[src/rtl/uart_bus_pkg.sv]
// Shared types for the UART host-side bus master: FSM state encoding and
// read_write_o polarity constants.
package uart_bus_pkg;

  typedef enum logic [1:0] {
    StIdle,
    StSetup,
    StStrobe,
    StRecover
  } bus_fsm_e;

  localparam logic READ  = 1'b1;
  localparam logic WRITE = 1'b0;

endpackage

[src/rtl/sync_2ff.sv]
// Two-flop synchronizer for a single asynchronous bit, with a configurable
// reset value and synchronous active-low reset.
module sync_2ff #(
  parameter logic ResetVal = 1'b0
) (
  input  logic clk_i,
  input  logic rst_n_i,
  input  logic d_i,
  output logic q_o
);

  logic s1_q, s2_q;

  always_ff @(posedge clk_i) begin
    if (!rst_n_i) begin
      s1_q <= ResetVal;
      s2_q <= ResetVal;
    end else begin
      s1_q <= d_i;
      s2_q <= s1_q;
    end
  end

  assign q_o = s2_q;

endmodule

[src/rtl/uart_bus_master.sv]
// Host-side bus master sequencing SETUP/STROBE/RECOVER cycles on the UART
// register port. Define UART_BUS_MASTER_AUTO_IRQ_EN to enable auto IRQ-ID fetch.
module uart_bus_master
  import uart_bus_pkg::*;
#(
  parameter int unsigned HOLD_CYCLES = 2,
  parameter int unsigned GAP_CYCLES  = 1,
  parameter logic [2:0]  IRQ_ID_ADDR = 3'd0
) (
  input  logic       clk_i,
  input  logic       rst_n_i,
  input  logic       req_valid_i,
  output logic       req_ready_o,
  input  logic       req_write_i,
  input  logic [2:0] req_address_i,
  input  logic [7:0] req_wdata_i,
  output logic       rsp_valid_o,
  output logic [7:0] rsp_rdata_o,
  output logic       chip_sel_n_o,
  output logic [2:0] address_o,
  output logic       read_write_o,
  output logic [7:0] data_o,
  output logic       data_oe_o,
  input  logic [7:0] data_i,
  input  logic       ireq_n_i,
  output logic       irq_o,
  output logic       irq_id_valid_o,
  output logic [2:0] irq_id_o
);

  localparam int unsigned CntMax = (HOLD_CYCLES > GAP_CYCLES) ? HOLD_CYCLES : GAP_CYCLES;
  localparam int unsigned CntW   = $clog2(CntMax + 1);
  localparam logic [CntW-1:0] HoldLoad = CntW'(HOLD_CYCLES - 1);
  localparam logic [CntW-1:0] GapLoad  = CntW'(GAP_CYCLES - 1);

  bus_fsm_e        state_q, state_d;
  logic [CntW-1:0] cnt_q, cnt_d;
  logic            cs_n_q, cs_n_d;
  logic [2:0]      addr_q, addr_d;
  logic            rw_q, rw_d;
  logic [7:0]      wdata_q, wdata_d;
  logic            oe_q, oe_d;
  logic            rsp_valid_q, rsp_valid_d;
  logic [7:0]      rdata_q, rdata_d;
  logic            ready_q, ready_d;

  logic ireq_n_sync;
  logic strobe_done;
  logic fetch_go;
  logic is_fetch;
  logic hold_off;

  sync_2ff #(
    .ResetVal(1'b1)
  ) u_irq_sync (
    .clk_i  (clk_i),
    .rst_n_i(rst_n_i),
    .d_i    (ireq_n_i),
    .q_o    (ireq_n_sync)
  );

  assign irq_o       = ~ireq_n_sync;
  assign strobe_done = (state_q == StStrobe) && (cnt_q == '0);

`ifdef UART_BUS_MASTER_AUTO_IRQ_EN
  logic       arm_q, arm_d;
  logic       fetch_q, fetch_d;
  logic       irq_prev_q;
  logic       id_valid_q, id_valid_d;
  logic [2:0] id_q, id_d;
  logic       irq_rise;

  assign irq_rise = irq_o & ~irq_prev_q;
  assign fetch_go = (state_q == StIdle) && arm_q;
  assign is_fetch = fetch_q;

  always_comb begin
    arm_d      = fetch_go ? irq_rise : (arm_q | irq_rise);
    fetch_d    = (state_q == StIdle) ? fetch_go : fetch_q;
    id_valid_d = strobe_done && fetch_q;
    id_d       = id_valid_d ? data_i[2:0] : id_q;
    hold_off   = arm_d;
  end

  always_ff @(posedge clk_i) begin
    if (!rst_n_i) begin
      arm_q      <= 1'b0;
      fetch_q    <= 1'b0;
      irq_prev_q <= 1'b0;
      id_valid_q <= 1'b0;
      id_q       <= '0;
    end else begin
      arm_q      <= arm_d;
      fetch_q    <= fetch_d;
      irq_prev_q <= irq_o;
      id_valid_q <= id_valid_d;
      id_q       <= id_d;
    end
  end

  assign irq_id_valid_o = id_valid_q;
  assign irq_id_o       = id_q;
`else
  assign fetch_go       = 1'b0;
  assign is_fetch       = 1'b0;
  assign hold_off       = 1'b0;
  assign irq_id_valid_o = 1'b0;
  assign irq_id_o       = 3'd0;
`endif

  always_comb begin
    state_d     = state_q;
    cnt_d       = cnt_q;
    cs_n_d      = cs_n_q;
    addr_d      = addr_q;
    rw_d        = rw_q;
    wdata_d     = wdata_q;
    oe_d        = oe_q;
    rsp_valid_d = 1'b0;
    rdata_d     = rdata_q;

    unique case (state_q)
      StIdle: begin
        if (fetch_go) begin
          addr_d  = IRQ_ID_ADDR;
          rw_d    = READ;
          oe_d    = 1'b0;
          state_d = StSetup;
        end else if (req_valid_i && ready_q) begin
          addr_d  = req_address_i;
          rw_d    = req_write_i ? WRITE : READ;
          wdata_d = req_wdata_i;
          oe_d    = req_write_i;
          state_d = StSetup;
        end
      end
      StSetup: begin
        cs_n_d  = 1'b0;
        cnt_d   = HoldLoad;
        state_d = StStrobe;
      end
      StStrobe: begin
        if (strobe_done) begin
          cs_n_d  = 1'b1;
          oe_d    = 1'b0;
          rw_d    = READ;
          cnt_d   = GapLoad;
          state_d = StRecover;
          // Internal ID fetches complete silently on the host response port.
          if (!is_fetch) begin
            rsp_valid_d = 1'b1;
            rdata_d     = (rw_q == READ) ? data_i : 8'h00;
          end
        end else begin
          cnt_d = cnt_q - 1'b1;
        end
      end
      StRecover: begin
        if (cnt_q == '0) begin
          state_d = StIdle;
        end else begin
          cnt_d = cnt_q - 1'b1;
        end
      end
    endcase

    ready_d = (state_d == StIdle) && !hold_off;
  end

  always_ff @(posedge clk_i) begin
    if (!rst_n_i) begin
      state_q     <= StIdle;
      cnt_q       <= '0;
      cs_n_q      <= 1'b1;
      addr_q      <= '0;
      rw_q        <= READ;
      wdata_q     <= '0;
      oe_q        <= 1'b0;
      rsp_valid_q <= 1'b0;
      rdata_q     <= '0;
      ready_q     <= 1'b1;
    end else begin
      state_q     <= state_d;
      cnt_q       <= cnt_d;
      cs_n_q      <= cs_n_d;
      addr_q      <= addr_d;
      rw_q        <= rw_d;
      wdata_q     <= wdata_d;
      oe_q        <= oe_d;
      rsp_valid_q <= rsp_valid_d;
      rdata_q     <= rdata_d;
      ready_q     <= ready_d;
    end
  end

  assign req_ready_o  = ready_q;
  assign rsp_valid_o  = rsp_valid_q;
  assign rsp_rdata_o  = rdata_q;
  assign chip_sel_n_o = cs_n_q;
  assign address_o    = addr_q;
  assign read_write_o = rw_q;
  assign data_o       = wdata_q;
  assign data_oe_o    = oe_q;

endmodule

[config.mk]
export PLATFORM = ihp-sg13g2
export DESIGN_NAME = uart_bus_master
export DESIGN_NICKNAME = d
export VERILOG_FILES = /design/src/rtl/uart_bus_pkg.sv /design/src/rtl/sync_2ff.sv /design/src/rtl/uart_bus_master.sv
export SDC_FILE = /design/constraint.sdc
export NUM_CORES = 1
export LEC_CHECK = 0
export ABC_AREA = 1
export BUFFER_PORTS_ARGS = -buffer_cell sg13g2_buf_2
export CORE_UTILIZATION = 49
export CTS_CLUSTER_SIZE = 6
export DETAILED_ROUTE_END_ITERATION = 8
export PLACE_DENSITY_LB_ADDON = 0.08
export SLEW_MARGIN = 20
export SYNTH_ARGS = -nofsm -noshare
export SYNTH_HDL_FRONTEND = slang
export SYNTH_SLANG_ARGS = --single-unit
[constraint.sdc]
create_clock -name clk_i -period 1 [get_ports clk_i]
set_input_delay 0.2 -clock clk_i [delete_from_list [all_inputs] [get_ports clk_i]]
set_output_delay 0.2 -clock clk_i [all_outputs]
set_load 0.02 [all_outputs]
==> impl_metrics.toml, run 1 <==
[run_status]
status = "completed"

[clocking]
cts_max_path_buffers = 2
postCtsSetupBuffers = 0
cts_tree = "built"
htree_levels = 3
cts_num_sinks = 30
clk_latency_ps = 210
clk_pin_slew_ps = 40
numCtsBuffers = 9
clock_tree.root_cell = "buf_4"

[setup_path]
startpoint_type = "flip-flop"
cp_max_fo = 7
path_common_cell = "nor2_2"
cp-end-kind = "flip-flop"
crit_buf_inv = 2
slowest_stage = "dfrbpq_1"
cp.required_ps = 1090
worstPathArrival_ps = 1010
critical_path.top_delay_family = "simple AND/OR/NAND/NOR gates"
crit_type = "reg -> reg"
worstPathCellList = "inv_2 > nor2_2 > nand2_2 > nor2_2 > buf_1 > nand3_1 > nand2_1"
max_stage_delay_ps = 240

[sta]
holdWs_ps = 139
drv_fanout = 0
tightest_slew_ps = 152
relSlewSlack_pct = 93.9
hold_viol_final = 0
fin_skew_ps = 6.13
final.min_clock_period_ps = 914
grt_setup_unrepaired = "no"
setup_tns_ps = 0
maxSlewViolCount = 0
setup_viol = 0
period_share_pct = 91.4
setup_ws_ps = 85.9
clock.fmax_mhz = 1090

[die]
start_util_pct = 51.1
io_pins = 53
fp.dieArea_mm2 = 0.0111
core_mm2 = 0.00474
tap_cells = 0
fp.dieH_um = 105
die_x_um = 105
rows = 18

[pwr]
p_per_area_mw_per_mm2 = 895
vdd_drop_max_uv = 8390
power_leakage_nw = 110
total_power_mw = 2.89

[synthesis]
yosys.area_share.simple_pct = 31.2
synth_top_area_share_pct = 60.8
synth_sequential_area_ratio_pct = 60.8
synth-main-ff-cell = "dfrbpq_1"
syn_avg_cell_area_um2 = 17.7
synth_area_leaders = "dfrbpq_1 (61%), nor2_1 (7.5%), nand2_1 (7.2%), nor3_2 (6.1%), nand3_1 (3.8%)"
yosys-top-cells-count = "dfrbpq_1 (30), nor2_1 (25), nand2_1 (24), nand3_1 (10), nor3_2 (9)"
synth_area_leader_cell = "dfrbpq_1"
synth_comb_area_leader = "simple AND/OR/NAND/NOR gates"
synth_compound_area_share_pct = 1.73
synth_most_common_cell = "dfrbpq_1"
ys_warn_count = 1
synth-xor-area-share_pct = 0
synthesis.area_mm2 = 0.00242
synth_cell_types = 22
synthCells = 137
ys_ff_latch = 30
synth.mux.area_fraction_pct = 0

[cells_and_area]
syn_to_final_growth_pct = 33.3
fin_area_mm2 = 0.00322
layout.nets = 254
multiInputGateArea_um2 = 797
drive_above_1_share_pct = 33.9
num_antenna_cells = 0
n_fill_cell = 251
seqCellArea_mm2 = 0.00147

[placement]
placed_cell_area_mm2 = 0.00308
globalplace.congestion = 0.508
post-place-ws_ps = 84.2
io_buffers = 48
dp_hpwl_mm = 3.64

[grt]
grt_pass1_vias = 1146
grt_pass1_wl_mm = 7.08
grt_usage_pct = 6.11
antenna_found_initial = 0
grt_start_max_net_pins = 9
grt_overflow = 0

[routing]
firstDrtPassIters = 4
drt_iter0_markers = 52
dr_total_vias = 1037
wl_mm = 4.36
antenna_left = 0
vias_per_cell = 4.51
wl_per_cell_um = 19.0
drt_drc_violations_left = 0

[worst_hold_path]
hold_class = "in -> reg"

[run]
max_cap_violations = 0
==> final timing paths <==
kind | from | to | slack [ps] | cells past startpoint
hold / removal | ireq_n_i | u_irq_sync.s1_q$_SDFF_PN1_ | 140 | 2
hold reg to reg | u_irq_sync.s1_q$_SDFF_PN1_ | u_irq_sync.q_o$_SDFF_PN1_ | 280 | 1
setup reg to reg | state_q[1]$_SDFF_PN0_ | rsp_rdata_o[1]$_SDFFE_PN0P_ | 90 | 7
setup / recovery | state_q[1]$_SDFF_PN0_ | rsp_rdata_o[1]$_SDFFE_PN0P_ | 90 | 7
==> report_power, final <==
part	internal, mW	total [mW]	switching (mW)
clock	0.334	0.603	0.269
combinational	0.172	0.448	0.275
sequential	1.79	1.83	0.0494
==> placed cells by master, fill, tap and decap left out, drive strengths merged <==
| cell | instances |
|---|---|
| inv | 11 |
| tielo | 4 |
| nand2 | 26 |
| nand2b | 4 |
| nand3 | 10 |
| o21ai | 1 |
| nand3b | 1 |
| nor3 | 12 |
| a221oi | 1 |
| nor2b | 1 |
| tiehi | 30 |
| dfrbpq | 30 |
| a21oi | 2 |
| buf | 67 |
| nor2 | 30 |
==> metrics by stage <==
| step | util (%) | std cells |
|---|---|---|
| CTS | 68.0 | 230 |
| floorplan | - | 169 |
| detailed placement | 65.0 | 219 |
| finish | 68.1 | 230 |
| global placement | 65.0 | 219 |
| global route | 68.1 | 230 |
==> state kept, by name, summed over array words and instances (netlist names), 2 cells and up <==
| register | flops |
|---|---|
| address_o | 3 |
| cnt_q | 2 |
| data_o | 8 |
| rsp_rdata_o | 8 |
| state_q | 2 |
==> metal layers <==
metal   GRT usage (%)  routed length (um)
Metal4              0                  51
Metal5              0                   0
Metal2           16.3                2480
Metal3           9.05                1840
==> cells by family after synthesis <==
family	count (synthesis)
and+or+nand+nor	84
DFF	30
buffers and inverters	17
AOI/OAI and AO/OA	4
other	2
==> area by class of cell <==
class	count	share of cell area, %
flip-flops and latches	30	45.6
clock inverters	2	0.338
inverters	9	1.80
multi-input cells	88	24.7
clock buffers	9	4.05
repair buffers	58	15.9
tie cells	34	7.65
==> timing repair <==
action,in CTS,in global routing
gates resized for setup,0,2
endpoints found under the setup margin,0,5
hold buffers,0,0
(Power assumes the default switching activity.)
==> run 2, diff against run 1 <==
CTS_CLUSTER_SIZE = 7   (was 6)
PLACE_DENSITY_LB_ADDON = 0.1   (was 0.08)
==> run 2 against run 1 <==
Compared with the run above:
- flip-flop and latch count did not move
- clock power rose by 0.8%
- fmax rose by 0.47%
- final area fell by 0.45%
- sequential power barely moved
- critical endpoint is now rsp_rdata_o[2]$_SDFFE_PN0P_
==> impl_metrics.toml, run 2 (synthesized netlist as in run 1, its figures left out) <==
[pwr]
vdd_drop_max_uv = 4590
p_comb_share_pct = 15.5
total_power_mw = 2.89
sw_frac_of_total_pct = 20.8
p_int_mw = 2.29
p_switching_mw = 0.601
pwr-share-seq_pct = 63.4
clockPowerShare_pct = 21.0
p_per_area_mw_per_mm2 = 901
power_leakage_nw = 110

[run_status]
status = "completed"

[sta]
fin_skew_ps = 2.75
setup_tns_ps = 0
tightest_slew_ps = 201
final.min_clock_period_ps = 910
hold_viol_final = 0
setup_viol = 0
maxSlewViolCount = 0
period_share_pct = 91.0
holdWs_ps = 140
relSlewSlack_pct = 92.0
grt_setup_unrepaired = "no"
clock.fmax_mhz = 1100
drv_fanout = 0

[routing]
firstDrtPassIters = 4
drt_drc_violations_left = 0
drt_iter0_markers = 46
dr_total_vias = 1050
wl_per_cell_um = 19.9
vias_per_cell = 4.61
antenna_left = 0
wl_mm = 4.53

[worst_hold_path]
hold_class = "in -> reg"
hp-start = "ireq_n_i"

[placement]
io_buffers = 48
dp_hpwl_mm = 3.71
globalplace.congestion = 0.522
dp.cells = 217

[setup_path]
crit_type = "reg -> reg"
cp.required_ps = 1100
cp_max_fo = 6
cp-startpoint = "state_q[1]$_SDFF_PN0_"
rr_startpoint = "state_q[1]$_SDFF_PN0_"
cp-end-kind = "flip-flop"
worstPathArrival_ps = 1010
startpoint_type = "flip-flop"

[grt]
grt_pass1_vias = 1153
antenna_found_initial = 0
grt_usage_pct = 6.32
grt_overflow = 0
grt_start_max_net_pins = 9
grt_pass1_wl_mm = 7.14

[clocking]
numCtsBuffers = 9
cts_max_path_buffers = 2
holdBufCountCts = 0
htree_levels = 3
cts_tree = "built"
clock_tree.root_cell = "buf_4"
cts_num_sinks = 30
clk_pin_slew_ps = 40
clk_latency_ps = 220
postCtsSetupBuffers = 0
cts_resized = 0

[cells_and_area]
drive_above_1_share_pct = 33.8
syn_to_final_growth_pct = 32.7
layout_commonest_cell = "buf_2"
final_cell_mix = "buf_2 (48), dfrbpq_1 (30), tiehi (30), nor2_1 (25), nand2_1 (24)"
num_antenna_cells = 0
layout.nets = 252
final_cells = 228
n_fill_cell = 249

[die]
rows = 18
fp.dieH_um = 105
io_pins = 53
die_x_um = 105
core_mm2 = 0.00474
start_util_pct = 51.1
tap_cells = 0
fp.dieArea_mm2 = 0.0111

[run]
max_cap_violations = 0
==> run 2: changes by cell type in the layout (fill, tap and decap cells not counted) <==
cell | before | now
buf_1 | 8 | 7
inv_2 | 2 | 3
buf_2 | 50 | 48
buf_4 | 9 | 10
inv_4 | 1 | 0
==> run 2: through the flow <==
stage	utilization (%)	instance area, um2	worst slack (ps)
floorplan	-	2650	241
global placement	64.8	3070	125
detailed placement	64.8	3070	98.9
CTS	67.8	3210	80.9
global route	67.8	3210	0.0169
finish	67.8	3210	90.2
==> run 2: area by class of cell <==
cell class                      instances  area [um2]  area share (%)
Timing Repair Buffer                   56         501            15.6
Clock buffer                            9         131            4.07
Multi-Input combinational cell         88         797            24.8
Clock inverter                          2        10.9           0.339
Tie cell                               34         247            7.69
Sequential cell                        30        1470            45.8
Inverter                                9        54.4            1.70
==> run 2: worst paths after layout <==
path	to	slack [ps]	depth (start not counted)
hold reg to reg	u_irq_sync.q_o$_SDFF_PN1_	270	1
setup / recovery	rsp_rdata_o[2]$_SDFFE_PN0P_	90	7
setup reg to reg	rsp_rdata_o[2]$_SDFFE_PN0P_	90	7
hold / removal	u_irq_sync.s1_q$_SDFF_PN1_	140	2
==> run 2: worst max-delay path, stage by stage, from the launching register on <==
cell	delay [ps]
dfrbpq_1	240
inv_2	50
nor2_2	50
nand2_2	80
nor2_2	100
buf_1	150
nand3_1	90
nand2_1	40
==> run 2: power by group through the flow <==
stage,registers [mW],clock network [mW],logic [mW]
final,1.84,0.608,0.450
after global routing,1.85,0.688,0.503
after CTS,1.84,0.633,0.453
after detailed placement,1.85,0,0.452
after global placement,1.85,0,0.440
after floorplan,1.91,0,0.232
==> run 2: routing by layer <==
| layer | global-route usage (%) | up-vias | wire (um) |
|---|---|---|---|
| Metal5 | 0 | - | 0 |
| Metal2 | 16.4 | 443 | 2660 |
| Metal3 | 9.71 | 6 | 1870 |
| Metal4 | 0 | 0 | 8 |
| Metal1 | - | 601 | - |
==> run 3, diff against run 2 <==
ABC_CLOCK_PERIOD_IN_PS = 1000   (was not set)
CORE_UTILIZATION = 51   (was 49)
CTS_BUF_LIST = sg13g2_buf_4 sg13g2_buf_8   (was not set)
==> run 3 against run 2 <==
Compared with the run above:
- total power rose by 0.63%
- worst setup slack gained 14 ps
- die area shrank 2.6%
- combinational power up 4%
- sequential power barely moved
- clock power about the same
- sequential share of layout area shrank 1.0 points
- non-clock buffer count grew 10
- global-route usage down 0.082 points
- flip-flop and latch count unchanged
- wire length increased by 1.4%
==> impl_metrics.toml, run 3 (synthesized netlist as in run 1, its figures left out) <==
[run_status]
status = "completed"

[setup_path]
cp_max_fo = 7
max_stage_delay_ps = 200
path_common_cell = "nor2_2"
cp.required_ps = 1100
cp-startpoint = "cnt_q[1]$_SDFFE_PN0P_"
crit_type = "reg -> reg"
startpoint_type = "flip-flop"
crit_end = "rsp_rdata_o[2]$_SDFFE_PN0P_"
rr_startpoint = "cnt_q[1]$_SDFFE_PN0P_"
r2r_end = "rsp_rdata_o[2]$_SDFFE_PN0P_"
worstPathArrival_ps = 990
r2r_setup_slack_ps = 100
worstPathCellList = "nor2_2 > nand2_2 > nor2_2 > buf_1 > nand3_1 > nand2_1"
cp-end-kind = "flip-flop"
r2r_cells = 6
slowest_stage = "dfrbpq_1"

[sta]
maxSlewViolCount = 0
fin_skew_ps = 3.70
drv_fanout = 0
clock.fmax_mhz = 1120
hold_viol_final = 0
period_share_pct = 89.5
final.min_clock_period_ps = 895
setup_tns_ps = 0
setup_viol = 0
relSlewSlack_pct = 91.1
grt_setup_unrepaired = "no"
tightest_slew_ps = 224

[cells_and_area]
layout_commonest_cell = "buf_2"
syn_to_final_growth_pct = 35.9
num_antenna_cells = 0
fin_area_mm2 = 0.00329
final_cell_mix = "buf_2 (49), tiehi (30), dfrbpq_1 (29), nor2_1 (25), nand2_1 (24)"
layout.nets = 262
drive_above_1_share_pct = 33.2
n_fill_cell = 203

[clocking]
htree_levels = 3
cts_tree = "built"
numCtsBuffers = 9
cts_num_sinks = 30
clk_pin_slew_ps = 30
cts_max_path_buffers = 2
clock_tree.root_cell = "buf_4"
clk_latency_ps = 220
holdBufCountCts = 0

[pwr]
power_leakage_nw = 85.0
sw_frac_of_total_pct = 20.8
p_switching_mw = 0.604
vdd_drop_max_uv = 8890
pwr-share-seq_pct = 63.1
p_int_mw = 2.31
p_comb_share_pct = 16.0
clockPowerShare_pct = 20.9
total_power_mw = 2.91
p_per_area_mw_per_mm2 = 886

[routing]
antenna_left = 0
dr_total_vias = 1072
vias_per_cell = 4.50
wl_mm = 4.60
wl_per_cell_um = 19.3
drt_drc_violations_left = 0
firstDrtPassIters = 4
drt_iter0_markers = 32

[grt]
antenna_found_initial = 0
grt_start_max_net_pins = 9
grt_usage_pct = 6.24
grt_overflow = 0
grt_pass1_wl_mm = 6.99
grt_pass1_vias = 1129

[placement]
globalplace.congestion = 0.529
dp_hpwl_mm = 3.68
io_buffers = 48
placed_cell_area_mm2 = 0.00308

[die]
fp.dieH_um = 104
die_x_um = 104
start_util_pct = 55.2
fp.dieArea_mm2 = 0.0108
io_pins = 53
core_mm2 = 0.00438
tap_cells = 0
rows = 17

[worst_hold_path]
hold_class = "in -> reg"

[run]
max_cap_violations = 0
-- run 3: cell count changes in the layout (fill, tap and decap cells not counted), sizes merged --
cell,change
buf,+10
-- run 3: worst min path at each step --
stage,start,end,slack [ps],cells past startpoint
floorplan,u_irq_sync.s1_q$_SDFF_PN1_,u_irq_sync.q_o$_SDFF_PN1_,250,1
global placement,u_irq_sync.s1_q$_SDFF_PN1_,u_irq_sync.q_o$_SDFF_PN1_,260,1
detailed placement,u_irq_sync.s1_q$_SDFF_PN1_,u_irq_sync.q_o$_SDFF_PN1_,260,1
CTS,ireq_n_i,u_irq_sync.s1_q$_SDFF_PN1_,140,2
global route,ireq_n_i,u_irq_sync.s1_q$_SDFF_PN1_,130,2
finish,ireq_n_i,u_irq_sync.s1_q$_SDFF_PN1_,140,2
-- run 3: final cells by class --
type / count / area (um2) / area share, %
Clock inverter: 2 / 10.9 / 0.331
Tie cell: 34 / 247 / 7.51
Timing Repair Buffer: 66 / 575 / 17.5
Inverter: 9 / 54.4 / 1.66
Clock buffer: 9 / 131 / 3.98
Multi-Input combinational cell: 88 / 797 / 24.2
Sequential cell: 30 / 1470 / 44.8
-- run 3: through the flow --
| step | setup slack, ps | utilization, % | hold WS (ps) | cells |
|---|---|---|---|---|
| 2_1_floorplan | 241 | - | 252 | 169 |
| 3_3_place_gp | 106 | 70.4 | 256 | 219 |
| 3_5_place_dp | 63.1 | 70.4 | 260 | 219 |
| 4_1_cts | 44.5 | 73.6 | 137 | 230 |
| 5_1_grt | 17.9 | 75.0 | 126 | 238 |
| 6_report | 105 | 75.0 | 142 | 238 |
-- run 3: power by group through the flow --
stage	Sequential [mW]	Clock, mW	Combinational, mW
2_1_floorplan	1.91	0	0.232
3_3_place_gp	1.85	0	0.441
3_5_place_dp	1.85	0	0.453
4_1_cts	1.84	0.621	0.454
5_1_grt	1.85	0.677	0.518
6_report	1.84	0.609	0.466
-- run 3: timing repair --
| item | in CTS | in global routing |
|---|---|---|
| setup buffers | 0 | 8 |
| resized for setup | 0 | 2 |
| endpoints found under the setup margin | 0 | 14 |
-- run 3: layer usage --
metal / wire length, um / part of all wire, % / vias up / global-route usage, %
Metal5: 0 / 0 / - / 0
Metal4: 74 / 1.6 / 0 / 0
Metal3: 1920 / 42 / 14 / 9.02
Metal2: 2600 / 57 / 436 / 17.0
Metal1: - / - / 622 / -
-- run 3: worst max-delay path, delay by kind of cell (launching register included) --
family                 cells  cell delay, ps
and+or+nand+nor            5             460
DFF                        1             200
buffers and inverters      1             120
